**config.mk**
```make
export PLATFORM = asap7
export DESIGN_NAME = integrate_dump
export DESIGN_NICKNAME = d
export VERILOG_FILES = /design/src/rtl/integrate_dump.sv
export SDC_FILE = /design/constraint.sdc
export NUM_CORES = 1
export LEC_CHECK = 0
export ABC_CLOCK_PERIOD_IN_PS = 280
export BUFFER_PORTS_ARGS = -buffer_cell BUFx4_ASAP7_75t_R
export CORE_AREA = 1 1 9.3 9.5
export CORNER = BC
export CTS_BUF_LIST = BUFx16f_ASAP7_75t_R
export DETAILED_ROUTE_END_ITERATION = 10
export DIE_AREA = 0 0 10.3 10.5
export GPL_ROUTABILITY_DRIVEN = 0
export HOLD_SLACK_MARGIN = 6.0
export PLACE_DENSITY = 0.76
export SYNTH_ARGS = -nofsm -noshare
export SYNTH_HDL_FRONTEND = slang
export SYNTH_SLANG_ARGS = --single-unit
export TNS_END_PERCENT = 20
```
**constraint.sdc**
```tcl
# times in ps, capacitances in fF
create_clock -name clk -period 280 [get_ports clk]
set_clock_uncertainty 5 [all_clocks]
set_input_delay 28 -clock clk [delete_from_list [all_inputs] [get_ports clk]]
set_output_delay 28 -clock clk [all_outputs]
set_load 5 [all_outputs]
```
**src/rtl/integrate_dump.sv**
```systemverilog
// integrate_dump: signed fixed-point integrate-and-dump accumulator.
//
// It sums ACC_LEN consecutive valid samples per frame and emits one full-precision
// result per frame. The result is bit-grown by $clog2(ACC_LEN) bits and keeps the input
// binary point, so the sum cannot overflow. Frames are aligned by sync. Results are held
// in a one-entry output register with a valid/ready handshake. A result that completes
// while that register is still occupied is discarded and flagged on dropped.
//
// Optional feature macro: INTEGRATE_DUMP_DROP_CNT_EN adds the drop_cnt port, an 8-bit
// count of dropped results that saturates at 255.
//
// Ports:
//   clk       in   clock; all state changes on the rising edge
//   rst       in   asynchronous active-high reset
//   sync      in   frame alignment pulse; starts a new frame
//   din       in   input sample, N_BITS_IN bits, two's complement
//   din_vld   in   din qualifier
//   dout      out  frame sum, N_BITS_OUT bits, signed, BIN_PT_OUT fractional bits
//   dout_vld  out  dout holds an unconsumed result
//   dout_rdy  in   downstream accepts dout when dout_vld && dout_rdy
//   count     out  index of the next sample within the frame
//   dropped   out  one-cycle pulse when a completed result is discarded
//   drop_cnt  out  saturating count of dropped results (INTEGRATE_DUMP_DROP_CNT_EN only)
module integrate_dump #(
  parameter int unsigned N_BITS_IN = 8,
  parameter int unsigned BIN_PT_IN = 7,
  parameter int unsigned ACC_LEN   = 16
) (
  input  logic                                         clk,
  input  logic                                         rst,
  input  logic                                         sync,
  input  logic [N_BITS_IN-1:0]                         din,
  input  logic                                         din_vld,
  output logic [N_BITS_IN+$clog2(ACC_LEN)-1:0]         dout,
  output logic                                         dout_vld,
  input  logic                                         dout_rdy,
  output logic [$clog2(ACC_LEN)-1:0]                   count,
`ifdef INTEGRATE_DUMP_DROP_CNT_EN
  output logic                                         dropped,
  output logic [7:0]                                   drop_cnt
`else
  output logic                                         dropped
`endif
);

  localparam int unsigned CntW       = $clog2(ACC_LEN);
  localparam int unsigned N_BITS_OUT = N_BITS_IN + CntW;
  localparam int unsigned BIN_PT_OUT = BIN_PT_IN;
  localparam logic [CntW-1:0] LastIdx = CntW'(ACC_LEN - 1);

  // Parameter sanity checks, evaluated at elaboration.
  if (ACC_LEN < 2) begin : g_bad_acc_len
    $error("integrate_dump: ACC_LEN must be at least 2");
  end
  if (BIN_PT_OUT > N_BITS_OUT) begin : g_bad_bin_pt
    $error("integrate_dump: binary point exceeds word width");
  end

  typedef enum logic [0:0] {StWaitSync, StAccum} state_e;

  state_e                  state_q, state_d;
  logic [N_BITS_OUT-1:0]   acc_q, acc_d;
  logic [CntW-1:0]         count_q, count_d;
  logic [N_BITS_OUT-1:0]   dout_q, dout_d;
  logic                    dout_vld_q, dout_vld_d;
  logic                    dropped_q, dropped_d;

  logic [N_BITS_OUT-1:0]   din_sext;
  logic [N_BITS_OUT-1:0]   sum;
  logic                    dump;

  assign din_sext = {{(N_BITS_OUT - N_BITS_IN){din[N_BITS_IN-1]}}, din};
  assign sum      = acc_q + din_sext;

  always_comb begin
    state_d    = state_q;
    acc_d      = acc_q;
    count_d    = count_q;
    dump       = 1'b0;

    if (sync) begin
      // A new frame starts here; a sample in the same cycle is its sample 0.
      state_d = StAccum;
      acc_d   = din_vld ? din_sext : '0;
      count_d = din_vld ? CntW'(1) : '0;
    end else if (state_q == StAccum && din_vld) begin
      if (count_q == LastIdx) begin
        dump    = 1'b1;
        acc_d   = '0;
        count_d = '0;
      end else begin
        acc_d   = sum;
        count_d = count_q + CntW'(1);
      end
    end
  end

  // Output register: a dump loads it when it is empty or is being consumed this cycle.
  always_comb begin
    dout_d     = dout_q;
    dout_vld_d = dout_vld_q;
    dropped_d  = 1'b0;

    if (dout_vld_q && dout_rdy) begin
      dout_vld_d = 1'b0;
    end
    if (dump) begin
      if (!dout_vld_q || dout_rdy) begin
        dout_d     = sum;
        dout_vld_d = 1'b1;
      end else begin
        dropped_d  = 1'b1;
      end
    end
  end

  always_ff @(posedge clk or posedge rst) begin
    if (rst) begin
      state_q    <= StWaitSync;
      acc_q      <= '0;
      count_q    <= '0;
      dout_q     <= '0;
      dout_vld_q <= 1'b0;
      dropped_q  <= 1'b0;
    end else begin
      state_q    <= state_d;
      acc_q      <= acc_d;
      count_q    <= count_d;
      dout_q     <= dout_d;
      dout_vld_q <= dout_vld_d;
      dropped_q  <= dropped_d;
    end
  end

  assign dout     = dout_q;
  assign dout_vld = dout_vld_q;
  assign count    = count_q;
  assign dropped  = dropped_q;

`ifdef INTEGRATE_DUMP_DROP_CNT_EN
  logic [7:0] drop_cnt_q;

  always_ff @(posedge clk or posedge rst) begin
    if (rst) begin
      drop_cnt_q <= '0;
    end else if (dropped_d && drop_cnt_q != 8'hFF) begin
      // Counted on the same edge that raises the dropped pulse.
      drop_cnt_q <= drop_cnt_q + 8'd1;
    end
  end

  assign drop_cnt = drop_cnt_q;
`endif

endmodule

```
# Word level (Yosys, flattened, before mapping)

Cells that the tools add are included.

Muxes and demuxes: 16
Shift operators: 0
$add $sub $neg: 2
Reduce and logical (&&, ||, !) cells: 6
Equal/unequal tests: 1
Divide/modulo/power cells: 0
$mul: 0
Order comparisons: 0
Bitwise gates (word level): 0

Operator list:

| kind                  | number |
|---|---|
| $mux W12              | 4 |
| $add A12 B12 Y12      | 1 |
| $mux W4               | 3 |
| $mux W1               | 9 |
| $add A4 B1 Y4 const B | 1 |
| $eq A4 B4 Y1 const B  | 1 |
| $logic_and A1 B1 Y1   | 2 |
| $reduce_and A2 Y1     | 1 |
| $reduce_bool A2 Y1    | 1 |
| $logic_not A1 Y1      | 1 |
| $logic_or A1 B1 Y1    | 1 |

Bits in latches: 0
Logic and storage cells: 31
Bits in writable memories: 0
Input bits: 13
ROM bits: 0
Flip-flop bits (word level): 31
Output and inout bits: 18
Memories kept: 0

# Depth between registers and ports, before layout

Gate-level depths: netlist (run 1).

Word-level depth: 5
Gate-level depth with buffers: 9
Gate-level depth less buffers: 9

# Worst setup path before layout (run 1)

OpenSTA, ideal clock, no wires.

Path kind: flip-flop to flip-flop
Start point: register acc_q[0]
End point: register acc_q[4]
Clock period less this slack: 239.5 ps
Buffers on the path: 0
Arrival time: 228.6 ps
Data required time: 269.1 ps
Path slack: 40.5 ps
Stages on the path, launching flop included: 10
Setup time: 5.9 ps
Path through: DFFASRHQNx1 -> INVx1 -> AND2x2 -> FAx1 -> INVx1 -> OA211x2 -> OA31x2 -> OA211x2 -> AO21x1 -> AO222x2

Cells in the longest elaborated chain, start to end: 4

RTL lines:

| what                   | RTL line | text |
|---|---|---|
| start, declared        | 62       | `logic [N_BITS_OUT-1:0] acc_q, acc_d;` |
| start signal, assigned | 120      | `acc_q <= '0;` |
| start signal, assigned | 127      | `acc_q <= acc_d;` |
| $add A12 B12 Y12       | 73       | `assign sum = acc_q + din_sext;` |
| $mux W12               | 87       | `if (count_q == LastIdx) begin` |
| $mux W12               | 86       | `end else if (state_q == StAccum && din_vld) begin` |
| $mux W12               | 81       | `if (sync) begin` |

Every way passes these cells. The select of a mux whose other input is x is not followed.
A chain may end at the register's enable or synchronous reset.

# Worst setup path in the final report (run 1)

Same ends and word-level chain as after synthesis.

==> run summary, run 1 <==
The half-perimeter wire length after detailed placement came out at 521 um. In this run, the number of DRC markers left after iteration 0 of detailed routing was 67. The maximum VDD drop came out at 6.71 mV. The path class of the tightest hold or removal check is input pin to flip-flop.

The mean routed wirelength per cell is 1.71 um. The number of buffers added on ports is 30. The slowest stage of the critical path belongs to the cell DFFASRHQNx1.

The clock sink count is 31. The count of unresolved DRC violations after routing came out at 0. The fmax came out at between 3000 and 4000 MHz.

The worst hold slack came out at 13.1 ps. Across the run, the number of max-cap violations was 0. Traced cell by cell, the critical path runs through INVx1 > AND2x2 > FAx1 > INVx1 > OA211x2 > OA31x2 > OA211x2 > AO21x1 > AO222x2. The startpoint of the worst hold path is din_vld.

The I/O pin total is 31. The global-route usage over all layers came out at 0.0788. The slew at the pin closest to its max-slew limit is 189 ps.

CTS placed an instance of BUFx16f at the clock tree root. The floorplan step defined a core boundary enclosing 69.2 um2. Detailed routing inserted a total of between 2,000 and 3,000 vias. The leading cell type in the layout, fill and taps excluded is INVx1. The leakage dissipation is 24.3 nW. The run finished with clean final reports. Measured in cells, the most critical reg-to-reg path has a length of 9. Entering global routing, the biggest net connects 32 pins. The final non-filler cell area is 43.7 um2.

The number of endpoints with negative hold slack in the final report is 0. The initial cell density of the core is 0.531. The sum of overflow across all layers after global routing is 0.

The total of fill cells in the finished design came out at 393. Setup repair after global routing left no endpoint under its margin. The floorplan step set the die height to 10.5 um.

The top fanout value on the critical path is 4. The critical path starts at acc_q[0]$_DFFE_PP0P_. The number of diodes came out at 0. At the worst endpoint, the required time is about 300 ps. The power density over cell area came out at 18,600 nW/um2. The worst setup path is captured at a flip-flop. The library cells used most frequently in the layout, excluding fill and tap cells, are INVx1 (45), DFFASRHQNx1 (31), TIEHIx1 (31), BUFx4 (30), NAND2x1 (22). The kind of cell adding the most delay to the critical path is compound AO/OA/AOI/OAI gates. The die footprint is between 100 and 150 um2.

The simple-gate share of the synthesized area is 0.186. After synthesis, the mean cell area works out to between 0.1 and 0.15 um2. The instance area after placement came out at 41.9 um2.

The clock network latency to the later pin of the worst-skew pair came out at 32 ps. The vias per cell is a little under 7. The largest single stage delay on the critical path is 49 ps. The worst hold path passes through 2 cells. The count of cell instances traversed by the critical path is 9. The portion of the clock cycle consumed by the worst path in the final layout is 0.907. The worst path arrival time came out at roughly 270 ps.

The number of buffers on the longest clock path is 2. The relative slew slack is 0.410. The number of hold buffers added after cts is 1. In this run the critical register-to-register path is launched from acc_q[0]$_DFFE_PP0P_. The CTS H-tree depth is 2.

STA classifies the critical path startpoint as a flip-flop. The unique cell type count in the Yosys netlist is 40. The number of storage elements in the synthesis netlist is 31. The final sum of negative setup slack came out at 0 ps. The via count of the first global-routing pass is 2,440. The sequential element share of the synthesized area came out at 0.320. The layout overhead on the synthesized area came out at 19.1%. The final routed wirelength across all metal layers is ~680 um. The number of warnings printed during yosys synthesis is 1. The clock transition at the register clock pins on the worst setup and hold paths after CTS came out at approximately 8.5 ps. Post-CTS repair changed the size of 0 cells. In the final design database the tool counted 348 nets. The setup violation total in the final timing report came out at 0.

The post-CTS setup repair buffer count is 0. TritonCTS built the clock tree. The worst setup path is of the flip-flop to flip-flop kind. The number of core rows came out at 31. The layout cell share with drive strength beyond 1 came out at 0.352. The iteration count of the initial detailed-routing pass came out at 2. The total chip power came out at 0.815 mW. The dominant combinational cell family by area after synthesis is compound AO/OA/AOI/OAI gates.

The time the final worst path needs with I/O delays and setup came out at 254 ps. The share of synthesized flip-flops with an asynchronous set or reset came out at 1.00. The count of antenna-violating nets left after detailed routing is 0.

The complex-gate fraction of the synthesized area came out at 0.302. For this run, the leading register cell type out of synthesis is DFFASRHQNx1. In this run the horizontal extent of the chip is ~10 um. The number of buffers and inverters on the critical path is 2. The wire length of the first global-routing pass came out at 1.13 mm. Synthesis produced 276 cells. For this run, the share of the core covered by cells in the final layout is 0.632.

Of the total synthesized cell area, the portion taken by full adders, half adders and majority gates is 0.0127. The number of clock buffers inserted by TritonCTS is 5. The number of pins with negative max-slew slack in the final report is 0. Of the total synthesized cell area, the portion taken by XOR and XNOR cells is 0.0918. The netlist area before placement came out at 36.7 um2.
-- power breakdown --
| part | leakage (nW) | total [mW] | internal, mW | switching (mW) |
|---|---|---|---|---|
| combinational | 19.0 | 0.370 | 0.193 | 0.177 |
| clock | 1.71 | 0.240 | 0.165 | 0.0749 |
| sequential | 3.58 | 0.205 | 0.165 | 0.0404 |
| total | 24.3 | 0.815 | 0.523 | 0.292 |
-- routing by layer --
layer	wire length [um]	GRT usage	up-vias
M7	0	0	-
M6	0	0	0
M5	18	0.0211	0
M4	53	0.0187	23
M3	321	0.155	133
M2	285	0.189	1503
M1	-	-	1033
-- layout make-up --
| class | instances | area, um2 | share of cell area |
|---|---|---|---|
| multi-input cells | 187 | 21.7 | 0.497 |
| flip-flops and latches | 31 | 11.8 | 0.269 |
| repair buffers | 33 | 3.31 | 0.0757 |
| inverters | 45 | 1.98 | 0.0454 |
| well taps | 62 | 1.81 | 0.0414 |
| clock buffers | 5 | 1.60 | 0.0367 |
| tie cells | 31 | 1.36 | 0.0310 |
| clock inverters | 3 | 0.160 | 0.00367 |
-- worst register-to-register path: stages, from the launching register on --
cell	delay (ps)
DFFASRHQNx1	49
INVx1	13
AND2x2	19
FAx1	27
INVx1	16
OA211x2	32
OA31x2	19
OA211x2	22
AO21x1	16
AO222x2	29
-- kinds of logic after synthesis --
| logic type | count (synthesis) |
|---|---|
| compound gates | 88 |
| simple gates | 75 |
| buf+inv | 57 |
| flops | 31 |
| xor+xnor | 21 |
| fa+ha+maj | 3 |
| other cells | 1 |
-- metrics by stage --
step           cells  setup slack (ps)
6_report         397              26.1
5_1_grt          397              21.2
4_1_cts          397              27.7
3_5_place_dp     388              30.1
3_3_place_gp     388              36.4
2_1_floorplan    306              40.5
-- path summary, 6_finish.rpt --
path	endpoint	slack, ps
setup / recovery	acc_q[4]$_DFFE_PP0P_	26
hold / removal	count[0]$_DFFE_PP0P_	13
setup reg to reg	acc_q[4]$_DFFE_PP0P_	26
hold reg to reg	dout[5]$_DFFE_PP0P_	35
max in group asynchronous	acc_q[9]$_DFFE_PP0P_	196
min in group asynchronous	dout[0]$_DFFE_PP0P_	48
-- synth_stat cells, drive strengths merged (3+ instances only) --
cell type / number / share of area
AO22: 4 / 0.014
OR3: 4 / 0.0095
XNOR2: 16 / 0.070
AOI21: 7 / 0.022
AO32: 4 / 0.013
BUF: 12 / 0.032
AOI22: 4 / 0.016
OA21: 14 / 0.039
NOR2: 10 / 0.024
OAI21: 7 / 0.022
AO21: 21 / 0.051
OR4: 6 / 0.017
AOI221: 3 / 0.017
AND3: 9 / 0.022
INV: 45 / 0.054
AO222: 4 / 0.019
XOR2: 5 / 0.022
OA211: 6 / 0.019
AOI211: 3 / 0.014
AND2: 18 / 0.043
AO221: 4 / 0.016
NAND2: 22 / 0.052
DFFASRHQN: 31 / 0.32
OA31: 3 / 0.018
-- flip-flops by register name, indices dropped and copies added (netlist names) --
| register | count |
|---|---|
| acc_q | 12 |
| dout | 12 |
| dout_vld | 1 |
| count | 4 |
| state_q | 1 |
| dropped | 1 |
(Power assumes the default switching activity.)
==> run 2: changes to the inputs <==
CELL_PAD_IN_SITES_DETAIL_PLACEMENT = 0   (was unset)
CELL_PAD_IN_SITES_GLOBAL_PLACEMENT = 1   (was unset)
CORE_AREA = 1 1 10 10.2   (was 1 1 9.3 9.5)
DIE_AREA = 0 0 11 11.2   (was 0 0 10.3 10.5)
PLACE_DENSITY = unset   (was 0.76)
PLACE_DENSITY_LB_ADDON = 0.1   (was unset)
==> run summary, run 2 (same netlist as run 1, synthesis figures left out) <==
The total chip power came out at 0.816 mW. The half-perimeter wire length after detailed placement came out at 550 um. The critical path is of the flip-flop to flip-flop type. The critical path contains buffers and inverters numbering 2 combined. The number of pins with negative max-slew slack in the final report is 0.

Dividing total power by cell area gives a power density of ~19,000 nW/um2. For this run, the top clock speed supported by timing is about 4000 MHz. The CTS H-tree depth is 2. The initial cell density of the core came out at 0.459.

The maximum VDD drop came out at 5.69 mV. For the worst-skew pair, the clock arrives at the later sink with an insertion delay of 32 ps. The number of clock buffers inserted by TritonCTS came out at 5. Clock tree synthesis found a total of 31 sinks.

Of all nets on the critical path, the largest fanout is 4. The worst pin sits at a relative slew slack of 0.397. The portion of the clock cycle consumed by the worst path in the final layout is 0.897. During placement, the flow inserted port buffers numbering 30.

The top cell types in the final layout, fill and taps aside, are INVx1 (46), DFFASRHQNx1 (31), TIEHIx1 (31), BUFx4 (30), NAND2x1 (22). The count of cells resized by post-cts repair is 0. The I/O pin total came out at 31. Walking the worst path, the cells encountered are INVx1 > AND2x2 > FAx1 > INVx1 > OA211x2 > OA31x2 > OA211x2 > AO21x1 > AO222x2.

The number of endpoints with negative hold slack in the final report is 0. The critical-path cell with the highest stage delay is DFFASRHQNx1. Relative to the synthesized area, the layout overhead comes to 19.5%.

In the global route stage, overall resource usage came out at 0.0750. The repair_antennas step left the layout with diodes totalling 0. The detailed-route via count came out at 2,662. The net count reported at finish came out at 348.

The layout cell share with drive strength beyond 1 is 0.349. The type of origin of the critical path is a flip-flop. The worst path arrival time is 272 ps. STA puts the critical path data required time at 301 ps. The kind of end point of the critical path is a flip-flop. The mean routed wirelength per cell is about 1.8 um. The via count of the first global-routing pass is 2,540. TritonCTS built the clock tree. The time the final worst path needs with I/O delays and setup is 251 ps. The die covers 123 um2. The tree is rooted in a BUFx16f.

The flow ran to the end, and the final reports show no timing, DRC or antenna violations. The setup violation total in the final timing report came out at 0. The least setup slack across all paths after layout came out at 28.9 ps. The count of unresolved DRC violations after routing came out at 0. The pin count of the biggest net entering global routing is 32.

Once layout is complete, the utilization of the core stands at 0.549. The maximum single-stage delay on the critical path came out at 49 ps. The sum of overflow across all layers after global routing came out at 0. The min-delay analysis places its worst path in the category input pin to flip-flop. The detailed router finished its first iteration with 63 violations. The final sum of negative setup slack came out at 0 ps.

The number of core rows came out at 33. The iteration count of the initial detailed-routing pass came out at 4. The leakage dissipation is 24.4 nW.

The max-capacitance violation count is 0. The x dimension of the die came out at 11 um. Once detail routing completed, the nets flagged for antenna violations numbered 0. The wire length of the first global-routing pass came out at 1.20 mm. The clock transition at the register clock pins on the worst setup and hold paths after CTS came out at 8 ps. The slew at the pin closest to its max-slew limit is 193 ps. In this run the post-CTS setup repair buffer count came out at 0. In this run the standard cell core region covers 79.9 um2. Setup repair after global routing left no endpoint under its margin. In the routed layout, each cell is associated on average with a via count of 6.64. The number of hold buffers added after cts came out at 1. The final routed wirelength across all metal layers came out at 718 um.

Grouping stages by cell kind, the critical path spends the most delay in compound AO/OA/AOI/OAI gates. The height of the die is 11.2 um. The worst setup timing slack at the placement stage is 33.1 ps. The number of buffers on the longest clock path is 2. The library cell used most frequently in the layout, excluding fill and tap cells, is INVx1.
[run 2: changes by cell type in the layout (fill, tap and decap cells not counted)]
cell / before / now
BUFx3: 2 / 1
BUFx6f: 0 / 1
INVx1: 45 / 46
INVx2: 3 / 2
[run 2: final timing paths]
check / start / endpoint / slack (ps) / cells after the start
hold / removal: din_vld / count[0]$_DFFE_PP0P_ / 13 / 2
setup reg to reg: acc_q[0]$_DFFE_PP0P_ / acc_q[4]$_DFFE_PP0P_ / 29 / 9
max in group asynchronous: rst / acc_q[3]$_DFFE_PP0P_ / 196 / 2
hold reg to reg: dout_vld$_DFF_PP0_ / dout_vld$_DFF_PP0_ / 35 / 1
setup / recovery: acc_q[0]$_DFFE_PP0P_ / acc_q[4]$_DFFE_PP0P_ / 29 / 9
min in group asynchronous: rst / acc_q[10]$_DFFE_PP0P_ / 48 / 2
[run 2: routing by layer]
metal,wire (um),GRT usage,part of all wire
M7,0,0,0
M3,342,0.148,0.48
M6,0,0,0
M2,304,0.178,0.42
M5,18,0.0168,0.025
M4,52,0.0214,0.072
[run 2: power by group]
group	internal, mW	switching (mW)	total (mW)
clock network	0.165	0.0764	0.241
logic	0.193	0.178	0.370
registers	0.165	0.0398	0.205
total	0.522	0.294	0.816
[run 2: layout make-up]
cell class / count / area [um2]
clock buffers: 5 / 1.60
clock inverters: 3 / 0.146
fillers: 435 / 36.0
inverters: 45 / 1.98
multi-input cells: 187 / 21.7
flip-flops and latches: 31 / 11.8
well taps: 66 / 1.92
tie cells: 31 / 1.36
repair buffers: 33 / 3.37
[run 2: metrics by stage]
step	area [um2]	std cells	hold slack (ps)
floorplan	38.0	306	18.7
global placement	42.0	392	34.7
detailed placement	42.0	392	35.4
CTS	43.9	401	12.7
global route	43.9	401	13.1
finish	43.9	401	13.5
==> run 3: changes to the inputs <==
CAP_MARGIN = 15   (was unset)
RECOVER_POWER = 50   (was unset)
==> run summary, run 3 (same netlist as run 1, synthesis figures left out) <==
The count of unresolved DRC violations after routing is 0. The required time at the worst-slack endpoint is ~300 ps. The worst hold slack came out at 13.4 ps. The starting DRC count in detailed routing came out at 63. The relative slew slack is 0.395. The min-delay analysis places its worst path in the category input pin to flip-flop. The detail route stage leaves a number of antenna-violating nets equal to 0. The half-perimeter wire length after detailed placement is 550 um.

The first global-routing pass estimated ~1.2 mm of wire. The worst setup path is of the flip-flop to flip-flop kind. The number of endpoints with negative hold slack in the final report was 0. Setup repair after global routing left no endpoint under its margin. The number of core rows is 33. The fmax came out at 3980 MHz. The first detailed-routing pass ran for 3 iterations. The layout cell share with drive strength beyond 1 came out at 0.349.

The top cell types in the final layout, fill and taps aside, are INVx1 (46), DFFASRHQNx1 (31), TIEHIx1 (31), BUFx4 (30), NAND2x1 (22). The worst-case hold path end point is count[0]$_DFFE_PP0P_. The net count reported at finish is 348. STA classifies the critical path endpoint as a flip-flop. The number of buffers on the longest clock path came out at 2. The leakage dissipation is 24.4 nW. The worst setup path is launched from a flip-flop. The footprint of the flip-flops and latches is between 10 and 15 um2. The clock sink count is 31. The number of hold buffers added after cts is 1.

After clock tree synthesis, the clock-pin slew on the worst setup and hold paths is 8 ps. The number of pins with negative max-slew slack in the final report came out at 0. Setup violations remaining at the end of the flow were counted as 0. Gates resized during post-CTS repair numbered 0. The total core area is ~80 um2. The die covers 123 um2. The number of buffers added on ports is 30. The die is 11.2 um tall.

CTS placed an instance of BUFx16f at the clock tree root. The clock period could shrink to approximately 250 ps. The mean routed wirelength per cell is about 1.8 um. The multi-input gate area in the final layout is approximately 22 um2. The top fanout value on the critical path is 4.

For this run the aggregate overflow at the end of global routing stands at 0. The vias per cell came out at 6.63. Dividing total power by cell area gives a power density of between 15,000 and 20,000 nW/um2.

The worst hold path was traced through 2 stages. The final sum of negative setup slack is 0 ps. The via count of the first global-routing pass was 2,540. The clock network latency to the later pin of the worst-skew pair is approximately 32 ps. Fill cells in the final layout number 436. The final routed wirelength across all metal layers is 717 um. Entering global routing, the biggest net connects 32 pins. The portion of the clock cycle consumed by the worst path in the final layout came out at 0.897. The number of diodes is 0. The CTS H-tree depth is 2. 31 I/O pins were placed. The tool flagged a number of max-cap violations equal to 0.

The slew at the pin closest to its max-slew limit is 194 ps. The register-to-register setup slack came out at 29 ps. The worst path arrival time is approximately 270 ps. In this run the most critical hold path is launched from din_vld.

After clock tree synthesis, the setup repair step added 0 buffers. The leading cell type in the layout, fill and taps excluded is INVx1. The routed layout has about 2,700 vias. The number of clock buffers inserted by TritonCTS came out at 5. The reg-to-reg endpoint is acc_q[4]$_DFFE_PP0P_. The flow ran to the end, and the final reports show no timing, DRC or antenna violations. In this run the critical register-to-register path is launched from acc_q[0]$_DFFE_PP0P_. The global-route usage over all layers came out at 0.0750.

The cell count of the worst reg-to-reg path is 9. The initial utilization of the core area, before any placement, comes to 0.459. TritonCTS built the clock tree. The die is roughly 11 um wide. The maximum VDD drop came out at 5.69 mV. The layout overhead on the synthesized area is 19.5%.
[run 3: metal layers]
layer  global-route usage  wire length, um
M6                      0                0
M7                      0                0
M5                 0.0168               17
M4                 0.0214               52
M3                  0.148              342
M2                  0.178              304
[run 3: stage by stage]
stage / total power [mW] / area (um2) / util / std cells / worst slack [ps]
floorplan: 0.537 / 38.0 / - / 306 / 40.5
global placement: 0.575 / 42.0 / 0.526 / 392 / 36.4
detailed placement: 0.576 / 42.0 / 0.526 / 392 / 33.1
CTS: 0.819 / 43.9 / 0.549 / 401 / 30.3
global route: 0.842 / 43.9 / 0.549 / 401 / 22.0
finish: 0.816 / 43.9 / 0.549 / 401 / 28.9
[run 3: critical path, stage by stage, from the launching register on]
cell         delay (ps)
DFFASRHQNx1          49
INVx1                13
AND2x2               19
FAx1                 26
INVx1                15
OA211x2              32
OA31x2               19
OA211x2              22
AO21x1               16
AO222x2              29
[run 3: area by class of cell]
type / instances / area share
timing repair buffer: 33 / 0.0765
clock buffer: 5 / 0.0366
tie: 31 / 0.0309
clock inverter: 3 / 0.00332
multi-input combinational: 187 / 0.496
inverter: 45 / 0.0452
tap: 66 / 0.0439
sequential: 31 / 0.268
[run 3: where the power goes]
group	switching (mW)	internal [mW]	total, mW
sequential	0.0398	0.165	0.205
clock	0.0764	0.165	0.241
combinational	0.178	0.192	0.370
[run 3: worst max-delay path by stage]
stage                                      end  slack, ps            startpoint  cells past startpoint
after floorplan           acc_q[4]$_DFFE_PP0P_         41  acc_q[0]$_DFFE_PP0P_                      9
after global placement    acc_q[4]$_DFFE_PP0P_         36  acc_q[0]$_DFFE_PP0P_                      9
after detailed placement  acc_q[4]$_DFFE_PP0P_         33  acc_q[0]$_DFFE_PP0P_                      9
after CTS                 acc_q[4]$_DFFE_PP0P_         30  acc_q[0]$_DFFE_PP0P_                      9
after global routing      acc_q[4]$_DFFE_PP0P_         22  acc_q[0]$_DFFE_PP0P_                      9
final                     acc_q[4]$_DFFE_PP0P_         29  acc_q[0]$_DFFE_PP0P_                      9
